==> src/rtl/pred_pkg.sv <==
// rtl/pred_pkg.sv - shared predictor types, defaults and saturating arithmetic helpers
package pred_pkg;

    localparam int DEF_ADDR_W = 3;
    localparam int DEF_CTR_W  = 2;
    localparam int DEF_STAT_W = 16;

    typedef enum logic {
        INIT,
        RUN
    } pred_state_t;

    // Helpers work on a 32-bit carrier; callers size the result back to their width w.
    function automatic logic [31:0] sat_inc(input logic [31:0] v, input int w);
        logic [31:0] max;
        max = (w >= 32) ? 32'hffff_ffff : ((32'd1 << w) - 32'd1);
        return (v >= max) ? max : v + 32'd1;
    endfunction

    function automatic logic [31:0] sat_dec(input logic [31:0] v);
        return (v == 32'd0) ? 32'd0 : v - 32'd1;
    endfunction

endpackage

==> src/rtl/sat_ctr_upd.sv <==
// rtl/sat_ctr_upd.sv - combinational CTR_W-bit saturating counter next-value
module sat_ctr_upd
    import pred_pkg::*;
#(
    parameter int CTR_W = DEF_CTR_W
) (
    input  logic [CTR_W-1:0] cur,
    input  logic             taken,
    output logic [CTR_W-1:0] nxt
);

    always_comb begin
        nxt = cur;
        if (taken) begin
            nxt = CTR_W'(sat_inc(32'(cur), CTR_W));
        end else begin
            nxt = CTR_W'(sat_dec(32'(cur)));
        end
    end

endmodule

==> src/rtl/nbit_pred_table.sv <==
// rtl/nbit_pred_table.sv - direct-mapped table of saturating branch counters
// Optional statistics counters enabled by defining PRED_STATS_EN.
module nbit_pred_table
    import pred_pkg::*;
#(
    parameter int ADDR_W   = DEF_ADDR_W,
    parameter int CTR_W    = DEF_CTR_W,
    parameter int INIT_VAL = (1 << (CTR_W - 1)) - 1,
    parameter int STAT_W   = DEF_STAT_W
) (
    input  logic              clk,
    input  logic              rst,
    output logic              ready,
    input  logic              lk_valid,
    input  logic [ADDR_W-1:0] lk_addr,
    output logic              pred_valid,
    output logic              pred_taken,
    output logic [CTR_W-1:0]  pred_ctr,
    input  logic              up_valid,
    input  logic [ADDR_W-1:0] up_addr,
    input  logic              up_taken,
    input  logic              up_pred,
    output logic              miss
`ifdef PRED_STATS_EN
    ,
    output logic [STAT_W-1:0] miss_cnt,
    output logic [STAT_W-1:0] upd_cnt
`endif
);

    localparam int DEPTH = 1 << ADDR_W;

    if (CTR_W < 1 || CTR_W > 32 || STAT_W < 1 || STAT_W > 32) begin : g_bad_param
        $error("nbit_pred_table: CTR_W and STAT_W must lie in 1..32");
    end

    pred_state_t       state;
    logic [ADDR_W-1:0] ptr;
    logic [CTR_W-1:0]  tbl [DEPTH];
    logic [CTR_W-1:0]  upd_nxt;
    logic [CTR_W-1:0]  lk_ctr;
    logic              miss_nxt;

    sat_ctr_upd #(.CTR_W(CTR_W)) u_sat (
        .cur   (tbl[up_addr]),
        .taken (up_taken),
        .nxt   (upd_nxt)
    );

    // Write-first: a lookup colliding with an update sees the trained value.
    assign lk_ctr   = (up_valid && (up_addr == lk_addr)) ? upd_nxt : tbl[lk_addr];
    assign miss_nxt = up_valid & ready & (up_taken != up_pred);

    always_ff @(posedge clk) begin
        if (rst) begin
            state      <= INIT;
            ptr        <= '0;
            ready      <= 1'b0;
            pred_valid <= 1'b0;
            pred_taken <= 1'b0;
            pred_ctr   <= '0;
            miss       <= 1'b0;
        end else begin
            case (state)
                INIT: begin
                    tbl[ptr]   <= CTR_W'(INIT_VAL);
                    ptr        <= ptr + 1'b1;
                    pred_valid <= 1'b0;
                    miss       <= 1'b0;
                    if (&ptr) begin
                        state <= RUN;
                        ready <= 1'b1;
                    end
                end
                RUN: begin
                    if (up_valid) begin
                        tbl[up_addr] <= upd_nxt;
                    end
                    pred_valid <= lk_valid;
                    pred_ctr   <= lk_ctr;
                    pred_taken <= lk_ctr[CTR_W-1];
                    miss       <= miss_nxt;
                end
                default: state <= INIT;
            endcase
        end
    end

`ifdef PRED_STATS_EN
    always_ff @(posedge clk) begin
        if (rst) begin
            upd_cnt  <= '0;
            miss_cnt <= '0;
        end else if (state == RUN && up_valid) begin
            upd_cnt <= STAT_W'(sat_inc(32'(upd_cnt), STAT_W));
            if (miss_nxt) begin
                miss_cnt <= STAT_W'(sat_inc(32'(miss_cnt), STAT_W));
            end
        end
    end
`endif

endmodule
==> config.mk <==
export PLATFORM = asap7
export DESIGN_NAME = nbit_pred_table
export DESIGN_NICKNAME = d
export VERILOG_FILES = /design/src/rtl/pred_pkg.sv /design/src/rtl/sat_ctr_upd.sv /design/src/rtl/nbit_pred_table.sv
export SDC_FILE = /design/constraint.sdc
export NUM_CORES = 1
export LEC_CHECK = 0
export BUFFER_PORTS_ARGS = -buffer_cell BUFx2_ASAP7_75t_R
export CAP_MARGIN = 20
export CORE_ASPECT_RATIO = 1.75
export CORE_MARGIN = 1.5
export CORE_UTILIZATION = 48
export CORNER = BC
export DETAILED_ROUTE_END_ITERATION = 6
export PLACE_DENSITY = 0.74
export SYNTH_ARGS = -nofsm -noshare
export SYNTH_HDL_FRONTEND = slang
export SYNTH_SLANG_ARGS = --single-unit
export TNS_END_PERCENT = 10
==> constraint.sdc <==
# times in ps, capacitances in fF
create_clock -name clk -period 243 [get_ports clk]
set_input_delay 24.3 -clock clk [delete_from_list [all_inputs] [get_ports clk]]
set_output_delay 24.3 -clock clk [all_outputs]
set_load 3 [all_outputs]
==> results of run 1 <==
## final timing paths
kind / endpoint / depth (start not counted)
worst min register to register: tbl[5][0] / 1
worst max-delay path: tbl[4][0] / 6
worst min-delay path: pred_valid / 3
worst max register to register: tbl[4][0] / 6
## state kept, by name, indices dropped and copies added, names as in the netlist
name	cells
ready	1
pred_taken	1
pred_valid	1
pred_ctr	1
tbl	16
ptr	3
miss	1
state	1
## cell families after synthesis
family | Yosys count
flip-flops | 25
AO/OA/AOI/OAI | 53
AND/OR/NAND/NOR | 67
buffers and inverters | 41
XOR/XNOR | 4
## tightest hold or removal path, delay by kind of cell
family        cells  cell delay, ps
simple gates      1              13
buf+inv           2              22
## metrics by stage
stage	instances	setup WS (ps)	util (%)	hold slack [ps]	power, W
floorplan	190	52.68	-	27.26	0.0002206
global placement	266	25.59	54.17	35.05	0.0002278
detailed placement	266	22.77	54.17	35.48	0.0002282
CTS	272	41.34	55.46	7.988	0.0003162
global route	272	33.95	55.46	7.245	0.0003240
finish	272	39.72	55.46	7.818	0.0003165
## metal layers
metal / up-vias / GRT usage, % / wire length, µm
M2: 889 / 8.748 / 146
M3: 52 / 13.38 / 256
M4: 14 / 0.9901 / 15
M6: 0 / 0 / 0
M1: 688 / - / -
M5: 0 / 2.005 / 15
M7: - / 0 / 0
## cell type report
type | count | area share, %
Multi-Input combinational cell | 124 | 50.88
Sequential cell | 25 | 28.46
Tap cell | 66 | 7.513
Timing Repair Buffer | 20 | 5.748
Inverter | 33 | 5.635
Clock buffer | 4 | 1.764
## cells in the final DEF (no fill, tap or decap), drive strengths merged
master	instances
AO211	1
AO32	9
INV	33
OR2	3
BUF	24
XOR2	3
NOR3	3
OA211	19
NAND2	23
OR3	11
AND2	10
OAI21	1
OA21	1
AO21	7
NOR2	2
AOI22	8
DFFHQN	25
AOI21	7
AND3	15
XNOR2	1
## what timing repair did
action,CTS,global route
hold buffers,2,0
endpoints found under the hold margin,4,0
resized for setup,0,0
## power breakdown
group	internal [W]	total, W	switching [W]	leakage (nW)
Combinational	0.0000259	0.0000603	0.0000344	11.7
Clock	0.0000449	0.0000937	0.0000487	0.359
Sequential	0.000158	0.000162	0.00000416	3.79
==> run summary, run 1 <==
HOLD PATH
-----------------------------------------------------------------------------------------------
Path category of the worst min-delay check                                               in2reg
Launch instance of the worst min-delay path                                            lk_valid

ROUTE
-----------------------------------------------------------------------------------------------
Count of routing violations after the opening detailed-route iteration                       34
Routed length per instance                                                             1.596 µm
Total detailed-routing wirelength                                                        434 µm
Antenna Nets Post-Route                                                                       0
Avg Vias per Cell                                                                         6.040
Detailed-route DRC error count                                                                0
Detailed-router iteration count before antenna repair                                         2
Number of vias in the routed layout                                                       1,643

GLOBAL ROUTE
-----------------------------------------------------------------------------------------------
Total track usage                                                                        5.315%
Total gr overflow                                                                             0
Vias in the first global route                                                            1,571
Global-route wire length before repair                                                   677 µm
Largest net degree at the start of global routing                                            19

CLOCKING
-----------------------------------------------------------------------------------------------
Number of H-tree branching levels                                                             1
CTS sink cnt                                                                                 25
Post-CTS Setup Inserts                                                                        0
Clock latency reported for the late side of the worst-skew pair                           38 ps
TritonCTS Buffers                                                                             3
Worst-case clock buffer depth                                                                 2
CTS tree                                                                                   done
Root buffer selected by CTS                                                        BUFx2_ASAP7_75t_R
Clock input transition at the sequential cells of the worst setup and hold paths          32 ps

TIMING
-----------------------------------------------------------------------------------------------
Accumulated negative setup slack                                                           0 ps
Relative slew slack                                                                      75.78%
Unrepaired setup endpoints after global routing                                           false
Max-slew violations                                                                           0
Maximum clock frequency                                                                4919 MHz
Number of hold violations in the final report                                                 0
Clock skew after layout                                                                3.209 ps
Finish-stage setup viols                                                                      0
Actual transition at the worst max-transition pin                                      77.49 ps
Minimum clock period                                                                   203.3 ps
Final worst path period share                                                            83.65%

LOGIC SYNTHESIS
-----------------------------------------------------------------------------------------------
Yosys top cell area share                                                                32.07%
Synth Register Bits                                                                          25
Synthesized-area fraction occupied by and/or/nand/nor cells                              26.75%
Main flop type after synthesis                                                     DFFHQNx1_ASAP7_75t_R
Fraction of registers with async set/reset                                                   0%
Post-Synthesis Cells                                                                        190
Synthesized-area fraction occupied by adder cells                                            0%
Top-count cell post-synth                                                          INVx1_ASAP7_75t_R
Top post-synthesis cells by area                                                   DFFHQNx1_ASAP7_75t_R 32%, OA211x2_ASAP7_75t_R 9.7%, NAND2x1_ASAP7_75t_R 8.9%
Main combinational cell family by area after synthesis                             compound AO/OA/AOI/OAI gates
Mean post-synth cell area                                                            0.1196 µm²
Top cell types by occurrence after synthesis                                       33 x INVx1_ASAP7_75t_R, 25 x DFFHQNx1_ASAP7_75t_R, 23 x NAND2x1_ASAP7_75t_R
Fraction of the mapped netlist area in compound gates                                    27.77%
Cell area after technology mapping                                                    22.73 µm²
Yosys warnings                                                                                1
Xor-xnor portion of the synthesized cell area                                            2.822%
Library cell occupying the most area in the post-synthesis netlist                 DFFHQNx1_ASAP7_75t_R
Number of different library cells in the post-synthesis netlist                              21
Sequential element share of the synthesized area                                         32.07%
Post-synthesis net count                                                                    202

FINAL LAYOUT
-----------------------------------------------------------------------------------------------
Area delta synth->final                                                                  12.70%
FILL cells                                                                                  265
Final instance area                                                                   25.62 µm²
ANT cells                                                                                     0
Footprint of the flip-flops and latches                                               7.290 µm²
Final net count                                                                             219
Share of layout cells above drive strength 1                                             30.10%
Multi-input combinational cell area                                                   13.03 µm²

SETUP PATH
-----------------------------------------------------------------------------------------------
Largest stage delay on the critical path                                                  50 ps
Maximum fanout encountered on the critical timing path                                        8
Worst setup path startpoint                                                           tbl[2][1]
Startpoint-to-endpoint class of the critical path                                       reg2reg
Cell breakdown of the critical path                                                NAND2x1, OA211x2, OR3x1, OA211x2, OAI21x1, AOI22x1
Source of the worst register-to-register timing path                                  tbl[2][1]
Data required time of the worst path                                                     277 ps
Slowest stage cell on the critical path                                            DFFHQNx1_ASAP7_75t_R
Worst setup EP type                                                                    register
CP arrival                                                                               238 ps
Most used cell along the critical path                                             OA211x2_ASAP7_75t_R
Kind of cell adding the most delay to the critical path                            compound AO/OA/AOI/OAI gates
Kind of launch point of the worst setup path                                           register
Buffer and inverter count on the worst path                                                   0
FF-to-FF setup slack                                                                      40 ps

FLOORPLANNING
-----------------------------------------------------------------------------------------------
Area of the core region                                                               46.19 µm²
Die Area                                                                              99.25 µm²
Die Height                                                                             12.10 µm
Starting density of the core                                                             49.21%
Number of ports placed on the die boundary                                                   18
Cell Rows                                                                                    33
X dimension of the die                                                                 8.201 µm

PLACE
-----------------------------------------------------------------------------------------------
# port buffers                                                                               17
Post-Place Cell Area                                                                  25.02 µm²
Placed wire-length estimate after detailed placement                                   364.9 µm
GPL Wtd Cong                                                                             0.4830

RUN
-----------------------------------------------------------------------------------------------
Max-Cap Viols                                                                                 0

POWER
-----------------------------------------------------------------------------------------------
Power density cells                                                                12,360 mW/mm²
Peak ir drop on the vdd network                                                         5097 µV
LEAKAGE                                                                                15.82 nW

RUN STATUS
-----------------------------------------------------------------------------------------------
Run status                                                                         complete, no violations

(Power assumes the default switching activity.)
==> run 2: changes to the inputs <==
- clock period: 243 -> 196 ps (I/O delays scaled with it)
==> run summary, run 2 (same netlist as run 1, synthesis figures left out) <==
POWER
-----------------------------------------------------------------------------------------------
Net switching power                                                                 0.0001101 W   was 0.00008731 W
Combinational group share of total power                                                  20.7%   was 19.1%
LEAKAGE                                                                                17.09 nW   was 15.82 nW
Proportion of total power due to net switching                                           27.51%   was 27.59%
Peak ir drop on the vdd network                                                         9484 µV   was 5097 µV
Sequential cell fraction of total power                                                   50.2%   was 51.3%
Pint                                                                                0.0002902 W   was 0.0002292 W
Power density cells                                                                15,040 mW/mm²   was 12,360 mW/mm²
Clock share of power                                                                      29.1%   was 29.6%

SETUP PATH
-----------------------------------------------------------------------------------------------
Worst Reg-to-Reg Cells                                                                        6   unchanged
Most used cell along the critical path                                             OA211x2_ASAP7_75t_R   unchanged
Source of the worst register-to-register timing path                                  tbl[3][1]   was tbl[2][1]
CP arrival                                                                               225 ps   was 238 ps
Largest stage delay on the critical path                                                  49 ps   was 50 ps
Cell breakdown of the critical path                                                NAND2x1, OA211x2, OR3x1, OA211x2, OA211x2, OA211x2   was NAND2x1, OA211x2, OR3x1, OA211x2, OAI21x1, AOI22x1
Data required time of the worst path                                                     234 ps   was 277 ps
Destination of the critical timing path                                             pred_ctr[0]   was tbl[4][0]
Kind of launch point of the worst setup path                                           register   unchanged
Startpoint-to-endpoint class of the critical path                                       reg2reg   unchanged
Buffer and inverter count on the worst path                                                   0   unchanged
Slowest stage cell on the critical path                                            DFFHQNx1_ASAP7_75t_R   unchanged
Worst setup path startpoint                                                           tbl[3][1]   was tbl[2][1]
Reg-to-Reg End                                                                      pred_ctr[0]   was tbl[4][0]
Worst setup EP type                                                                    register   unchanged
Maximum fanout encountered on the critical timing path                                        3   was 8
FF-to-FF setup slack                                                                       9 ps   was 40 ps
Levels on crit path                                                                           6   unchanged
Kind of cell adding the most delay to the critical path                            compound AO/OA/AOI/OAI gates   unchanged

FINAL LAYOUT
-----------------------------------------------------------------------------------------------
Final cell utilization of the core                                                       57.64%   was 55.46%
Share of layout cells above drive strength 1                                             33.33%   was 30.10%
Flip-flop count of the largest register after layout                                         16   unchanged
Number of standard cells in the layout, taps in and fillers out                             282   was 272
Area delta synth->final                                                                  17.13%   was 12.70%
FILL cells                                                                                  263   was 265
ANT cells                                                                                     0   unchanged
Multi-input combinational cell area                                                   13.03 µm²   unchanged
Commonest cells after routing, fill and taps aside                                 33 x INVx1_ASAP7_75t_R, 25 x DFFHQNx1_ASAP7_75t_R, 23 x NAND2x1_ASAP7_75t_R   unchanged
Footprint of the flip-flops and latches                                               7.290 µm²   unchanged
Final net count                                                                             229   was 219
Registers with the most flip-flops                                                 tbl x16, ptr x3   unchanged
Largest reg by FF count                                                                     tbl   unchanged
Leading cell type in the layout, fill and taps excluded                            INVx1_ASAP7_75t_R   unchanged

CLOCKING
-----------------------------------------------------------------------------------------------
Root buffer selected by CTS                                                        BUFx2_ASAP7_75t_R   unchanged
Worst-case clock buffer depth                                                                 2   unchanged
Number of instances resized during post-cts repair                                            0   unchanged
Clock latency reported for the late side of the worst-skew pair                           39 ps   was 38 ps
CTS sink cnt                                                                                 25   unchanged
CTS tree                                                                                   done   unchanged
Number of H-tree branching levels                                                             1   unchanged
TritonCTS Buffers                                                                             3   unchanged
Clock input transition at the sequential cells of the worst setup and hold paths          35 ps   was 32 ps
Post-CTS Setup Inserts                                                                        0   unchanged

HOLD PATH
-----------------------------------------------------------------------------------------------
Path category of the worst min-delay check                                               in2reg   unchanged

ROUTE
-----------------------------------------------------------------------------------------------
Detailed-route DRC error count                                                                0   unchanged
Avg Vias per Cell                                                                         5.989   was 6.040
Antenna Nets Post-Route                                                                       0   unchanged
Count of routing violations after the opening detailed-route iteration                       35   was 34
Detailed-router iteration count before antenna repair                                         3   was 2
Number of vias in the routed layout                                                       1,689   was 1,643
Routed length per instance                                                             1.603 µm   was 1.596 µm
Total detailed-routing wirelength                                                        452 µm   was 434 µm

RUN
-----------------------------------------------------------------------------------------------
Max-Cap Viols                                                                                 0   unchanged

PLACE
-----------------------------------------------------------------------------------------------
GPL Wtd Cong                                                                             0.5007   was 0.4830
# port buffers                                                                               17   unchanged
Worst slack at placement                                                              -3.655 ps   was 22.77 ps
Placed wire-length estimate after detailed placement                                   387.6 µm   was 364.9 µm
Count of placed standard cells including taps                                               277   was 266

RUN STATUS
-----------------------------------------------------------------------------------------------
Run status                                                                         complete, no violations   unchanged

TIMING
-----------------------------------------------------------------------------------------------
Final worst path period share                                                            95.65%   was 83.65%
Actual transition at the worst max-transition pin                                      56.87 ps   was 77.49 ps
Maximum clock frequency                                                                5334 MHz   was 4919 MHz
Relative slew slack                                                                      82.23%   was 75.78%
Number of hold violations in the final report                                                 0   unchanged
Unrepaired setup endpoints after global routing                                           false   unchanged
Clock skew after layout                                                                4.612 ps   was 3.209 ps
Worst-case setup margin in the final layout                                            8.530 ps   was 39.72 ps
Minimum clock period                                                                   187.5 ps   was 203.3 ps
Max-slew violations                                                                           0   unchanged
Finish-stage setup viols                                                                      0   unchanged

FLOORPLANNING
-----------------------------------------------------------------------------------------------
Cell Rows                                                                                    33   unchanged
Die Height                                                                             12.10 µm   unchanged
Area of the core region                                                               46.19 µm²   unchanged
Starting density of the core                                                             49.21%   unchanged
Die Area                                                                              99.25 µm²   unchanged
X dimension of the die                                                                 8.201 µm   unchanged
Number of ports placed on the die boundary                                                   18   unchanged

GLOBAL ROUTE
-----------------------------------------------------------------------------------------------
Global-route wire length before repair                                                   722 µm   was 677 µm
Vias in the first global route                                                            1,676   was 1,571
Total track usage                                                                        5.654%   was 5.315%
Largest net degree at the start of global routing                                            19   unchanged
Total gr overflow                                                                             0   unchanged

## run 2: cell types whose count changed in the layout (fill, tap and decap cells not counted)
cell                delta
BUFx6f_ASAP7_75t_R     +2
BUFx2_ASAP7_75t_R      -1
BUFx3_ASAP7_75t_R      +9
## run 2: worst min-delay path by stage
stage / startpoint / to / slack, ps / depth (start not counted)
after floorplan: lk_valid / pred_valid / 23 / 1
after global placement: lk_valid / pred_valid / 35 / 2
after detailed placement: lk_valid / pred_valid / 35 / 2
after CTS: rst / state / 2 / 3
after global routing: rst / state / 2 / 3
final: rst / state / 2 / 3
## run 2: metrics by stage
stage          setup TNS, ps  instance area, µm²   power, W  hold slack [ps]
2_1_floorplan              0               22.73  0.0002735            22.56
3_3_place_gp         -0.4600               26.10  0.0002898            34.50
3_5_place_dp          -25.16               26.10  0.0002905            34.66
4_1_cts                    0               26.62  0.0004004            1.854
5_1_grt                    0               26.62  0.0004088            2.074
6_report                   0               26.62  0.0004004            1.555
## run 2: tightest hold or removal path, stage by stage
cell and delay, ps:
BUFx2_ASAP7_75t_R 11, BUFx3_ASAP7_75t_R 16, AOI21x1_ASAP7_75t_R 6
## run 2: power by group through the flow
stage	combinational [W]	sequential (W)	clock, W
6_report	0.0000829	0.000201	0.000117
5_1_grt	0.0000859	0.000201	0.000122
4_1_cts	0.0000826	0.000201	0.000117
3_5_place_dp	0.0000820	0.000208	0
3_3_place_gp	0.0000814	0.000208	0
2_1_floorplan	0.0000651	0.000208	0
## run 2: layout make-up
type | count | area share [%]
Tap cell | 66 | 7.229
Clock buffer | 4 | 1.698
Multi-Input combinational cell | 124 | 48.96
Inverter | 33 | 5.422
Sequential cell | 25 | 27.38
Timing Repair Buffer | 30 | 9.310
## run 2: layer usage
layer  track usage (%)  part of all wire [%]  up-vias  wire length [µm]
M1                   -                     -      708                 -
M2               8.771                    29      913               133
M3               14.76                    61       57               276
M4               1.320                   6.2       11                28
M5               1.764                   2.9        0                13
M6                   0                     0        0                 0
M7                   0                     0        -                 0
## run 2: what timing repair did
action | 4_1_cts | 5_1_grt
endpoints found under the setup margin | 0 | 0
endpoints found under the hold margin | 1 | 0
hold buffers | 1 | 0
